**config.mk**
```make
export PLATFORM = ihp-sg13g2
export DESIGN_NAME = cross_4k_wctrl
export DESIGN_NICKNAME = d
export VERILOG_FILES = /design/src/rtl/cross_4k_wctrl.sv
export SDC_FILE = /design/constraint.sdc
export NUM_CORES = 1
export LEC_CHECK = 0
export ABC_AREA = 1
export BUFFER_PORTS_ARGS = -buffer_cell sg13g2_buf_2
export CAP_MARGIN = 20
export CORE_UTILIZATION = 56
export DETAILED_ROUTE_END_ITERATION = 12
export PLACE_DENSITY = 0.87
export SYNTH_ARGS = -nofsm -noshare
export SYNTH_HDL_FRONTEND = slang
export SYNTH_SLANG_ARGS = --single-unit
```
**constraint.sdc**
```tcl
create_clock -name clk -period 3.59 [get_ports clk]
set_input_delay 0.718 -clock clk [delete_from_list [all_inputs] [get_ports clk]]
set_output_delay 0.718 -clock clk [all_outputs]
set_load 0.05 [all_outputs]
```
**src/rtl/cross_4k_wctrl.sv**
```systemverilog
// W-channel sequencer behind the 4KB AW splitter: queues split-piece
// lengths, regenerates WLAST per piece and flags master WLAST mismatches.
module cross_4k_wctrl #(
  parameter int W_ID   = 4,
  parameter int W_DATA = 32,
  parameter int W_STRB = W_DATA/8,
  parameter int W_LEN  = 8,
  parameter int DEPTH  = 4,
  parameter int W_PTR  = $clog2(DEPTH)
) (
  input  logic              clk,
  input  logic              rst,
  input  logic              pc_valid,
  input  logic [W_LEN-1:0]  pc_len,
  input  logic              pc_last,
  output logic              pc_ready,
  input  logic [W_ID-1:0]   m_axi_wid,
  input  logic [W_DATA-1:0] m_axi_wdata,
  input  logic [W_STRB-1:0] m_axi_wstrb,
  input  logic              m_axi_wlast,
  input  logic              m_axi_wvalid,
  output logic              m_axi_wready,
  output logic [W_ID-1:0]   s_axi_wid,
  output logic [W_DATA-1:0] s_axi_wdata,
  output logic [W_STRB-1:0] s_axi_wstrb,
  output logic              s_axi_wlast,
  output logic              s_axi_wvalid,
  input  logic              s_axi_wready,
  output logic [W_PTR:0]    pc_level,
  output logic              wlast_err
);

  localparam logic [W_PTR:0] LVL_FULL = DEPTH[W_PTR:0];
  localparam logic [W_PTR:0] LVL_ONE  = {{W_PTR{1'b0}}, 1'b1};
  localparam logic [W_PTR-1:0] PTR_ONE = {{(W_PTR-1){1'b0}}, 1'b1};

  logic [W_LEN-1:0] r_q_len  [DEPTH];
  logic             r_q_last [DEPTH];
  logic [W_PTR-1:0] r_wr_ptr;
  logic [W_PTR-1:0] r_rd_ptr;
  logic [W_PTR:0]   r_level;
  logic [W_LEN-1:0] r_beat_cnt;
  logic             r_err;

  logic             w_empty;
  logic             w_full;
  logic             w_push;
  logic             w_pop;
  logic             w_xfer;
  logic             w_wlast;
  logic [W_LEN-1:0] w_head_len;
  logic             w_head_last;
  logic             w_late;
  logic             w_early;

  assign w_empty     = (r_level == '0);
  assign w_full      = (r_level == LVL_FULL);
  assign w_head_len  = r_q_len[r_rd_ptr];
  assign w_head_last = r_q_last[r_rd_ptr];

  assign pc_ready = !rst & !w_full;
  assign w_push   = pc_valid & pc_ready;

  assign s_axi_wvalid = m_axi_wvalid & !w_empty;
  assign m_axi_wready = s_axi_wready & !w_empty;
  assign s_axi_wid    = m_axi_wid;
  assign s_axi_wdata  = m_axi_wdata;
  assign s_axi_wstrb  = m_axi_wstrb;

  assign w_xfer  = s_axi_wvalid & s_axi_wready;
  assign w_wlast = !w_empty & (r_beat_cnt == w_head_len);
  assign s_axi_wlast = w_wlast;
  assign w_pop   = w_xfer & w_wlast;

  assign w_late  = w_wlast & w_head_last & !m_axi_wlast;
  assign w_early = m_axi_wlast & !(w_wlast & w_head_last);

  // Storage needs no reset: entries are only read below r_level.
  always_ff @(posedge clk) begin
    if (w_push) begin
      r_q_len[r_wr_ptr]  <= pc_len;
      r_q_last[r_wr_ptr] <= pc_last;
    end
  end

  always_ff @(posedge clk) begin
    if (rst) begin
      r_wr_ptr   <= '0;
      r_rd_ptr   <= '0;
      r_level    <= '0;
      r_beat_cnt <= '0;
      r_err      <= 1'b0;
    end else begin
      r_err <= w_xfer & (w_late | w_early);
      if (w_push)
        r_wr_ptr <= r_wr_ptr + PTR_ONE;
      if (w_pop)
        r_rd_ptr <= r_rd_ptr + PTR_ONE;
      unique case ({w_push, w_pop})
        2'b10:   r_level <= r_level + LVL_ONE;
        2'b01:   r_level <= r_level - LVL_ONE;
        default: r_level <= r_level;
      endcase
      if (w_pop)
        r_beat_cnt <= '0;
      else if (w_xfer)
        r_beat_cnt <= r_beat_cnt + 1'b1;
    end
  end

  assign pc_level  = r_level;
  assign wlast_err = r_err;

endmodule
```
==> run metrics <==
# diodes=0; CP startpoint kind=register; Rel. slew slack=between 80 and 90%; Clock Latency Late Sink=230 ps; R2R depth=15; Synth cell types=28; Final WS setup=around 1000 ps; share of layout cells above drive strength 1=9.98%; Synth area leaders=dfrbpq_1, nand2_1, buf_1; total gr overflow=0; Die Span X=between 100 and 150 um; Vias=2386; Root Buffer=buf_4; CP max FO=8; TritonCTS buffer count=9; Clk pin slew, worst setup/hold paths=approximately 50 ps; Worst Skew=between 6 and 7 ps; sequential share of power=a little under three quarters; top cell type's share of synthesized area=49.6%; Avg Synthesized Cell Area=14.0 um2; post-CTS sizing=0; register area share after synthesis=roughly 50%; CTS Hold Bufs=0; Metal4 routed WL=262 um; CTS Buffer Depth=2; HPWL Detailed=6650 um; Nets=a little under 500; Hold WS=297 ps; PD cells=232 nW/um2; fillcell total=492; top layer used by detailed routing=Metal4; P&R area growth vs syn=7.62%; drt first pass iters=4; area of the multi-input gates=just over 2000 um2; commonest cells in the netlist=nand2_1, dfrbpq_1, buf_1; worst hold path startpoint=r_q_len[2][6]; pre-CTS WS=about 1300 ps; GRT Util Overall=between 6 and 7%; CP Data Arrival Time=~1900 ps; register area=around 2600 um2; Initial Util=between 50% and 60%; fmax=0.385 GHz; Routed Antenna Nets=0; Pint=1.08 mW; YS warnings=1; Slew @ Worst Pin=a little over 300 ps; Reg2Reg Setup Slack=1640 ps; TNS Setup=0 ps; final hold vios=0; Worst IR Drop VDD=~2400 uV; WS Path Type=register to primary output; number of remaining DRC errors=0; I/O pins=103; first-pass GRT wire length=~13000 um; number of global-route vias before repair=around 2300; # setup viols final=0; Max Cap Viol=0; tap cells=0; cell count after synthesis=roughly 380; DRT Wirelength=8190 um; hold-critical path depth=2; die area=around 18000 um2; Sink Count=54; Critical Path RT=2870 ps; postcts setup bufs=0; Metal3 routed WL=roughly 3600 um; CTS tree=done; worst min path class=register to register; LEAKAGE=233 nW; wire length on Metal2=around 4300 um; core area=roughly 9000 um2; row cnt=25; RSZ-0062 raised after global routing=false; worst reg2reg path endpoint=pc_level[0]; Final Cycle Share=around 72%; per-cell routed wire length=between 15 and 20 um; CTS H-tree depth=3; Net Sw Power=256 uW; 1st-iter DRT viols=about 130; switching part of the total=a little under a fifth; Die Ht=133 um; status=completed; pin count of the biggest net entering global routing=9; max-fanout violation count=0; FF+latch count, synth=54; most numerous cell in the Yosys netlist=nand2_1; clock power share=between 10% and 20%; Comb power frac=11.9%; IO Port Bufs=22; WHS Endpoint=r_q_len[2][6]; post-layout min period=~2600 ps; crit end category=primary output; initial antenna violation count=0; main flop type after synthesis=dfrbpq_1; vias per cell=between 5 and 6; Cell Area, Synth=5330 um2; routability cong.=0.455; Slew Viols, Final=0; Yosys top cell by area=dfrbpq_1
## power groups by stage
stage	combinational [mW]	clock [mW]	sequential [mW]
floorplan	0.163	0	0.959
global placement	0.147	0	0.966
detailed placement	0.156	0	0.967
CTS	0.156	0.227	0.956
global route	0.179	0.249	0.962
finish	0.158	0.221	0.955
## registers in the layout (all words and copies together), names as in the netlist, named ones only
register    count
r_wr_ptr        2
r_q_last        4
pc_level        3
r_q_len        32
wlast_err       1
r_beat_cnt      8
r_rd_ptr        2
## how the worst max path moves through the flow
stage | depth (start not counted) | slack [ps] | from | to
2_1_floorplan | 9 | 1560 | s_axi_wready | r_beat_cnt[7]
3_5_place_dp | 11 | 1270 | register | s_axi_wlast
6_report | 11 | 1000 | register | s_axi_wlast
5_1_grt | 11 | 820 | register | s_axi_wlast
4_1_cts | 11 | 1010 | register | s_axi_wlast
3_3_place_gp | 11 | 1330 | register | s_axi_wlast
## layout by cell type (no fill, tap or decap)
cell type   n
buf_2      22
nand2_2     5
inv_2       2
inv_1      31
and3_1      2
tiehi      54
buf_4       9
and2_1      1
nand3_1    30
nand2_1    89
a21oi_1    15
nor4_1      1
xnor2_1     2
nand3b_1    2
dfrbpq_1   54
inv_8       1
nor2b_1     5
and4_1      1
nor3_2      1
nand4_1     1
buf_1      13
xor2_1      2
nor3_1     16
nor2b_2     2
nand2b_1    2
o21ai_1    35
nor2_1     32
nor2_2      1
## area by class of cell
| type | instances | share of cell area, % |
|---|---|---|
| multi-input cells | 245 | 36.1 |
| clock buffers | 9 | 2.28 |
| flip-flops and latches | 54 | 46.1 |
| tie cells | 54 | 6.83 |
| clock inverters | 2 | 0.190 |
| inverters | 32 | 3.32 |
| repair buffers | 35 | 5.12 |
## logic make-up after synthesis
kind of cell | after synthesis | synth area share [%]
xor gates and xnor gates | 4 | 1.09
AOI/OAI and AO/OA | 50 | 8.51
and+or+nand+nor | 191 | 29.3
buffers and inverters | 82 | 11.3
other | 1 | 0.136
DFF | 54 | 49.6
## through the flow
stage	utilization, %	std cells	total power, mW	area, um2
finish	62.6	431	1.33	5740
global route	62.6	431	1.39	5740
CTS	62.6	431	1.34	5740
detailed placement	61.1	420	1.12	5600
global placement	61.1	420	1.11	5600
floorplan	-	435	1.12	5720
## critical path: stages, from the launching register on
cell and delay (ps):
dfrbpq_1 200, buf_1 210, buf_1 170, buf_1 170
a21oi_1 100, o21ai_1 70, nand2_1 70, nand2_1 60
nand3_1 80, nor4_1 170, and4_1 180, buf_2 150
## metal layers
layer / up-vias / GRT usage (%)
Metal1: 1279 / -
Metal2: 1044 / 16.8
Metal3: 63 / 10.4
Metal4: 0 / 0.269
Metal5: - / 0
No activity file was read; power rests on OpenSTA's default activity.
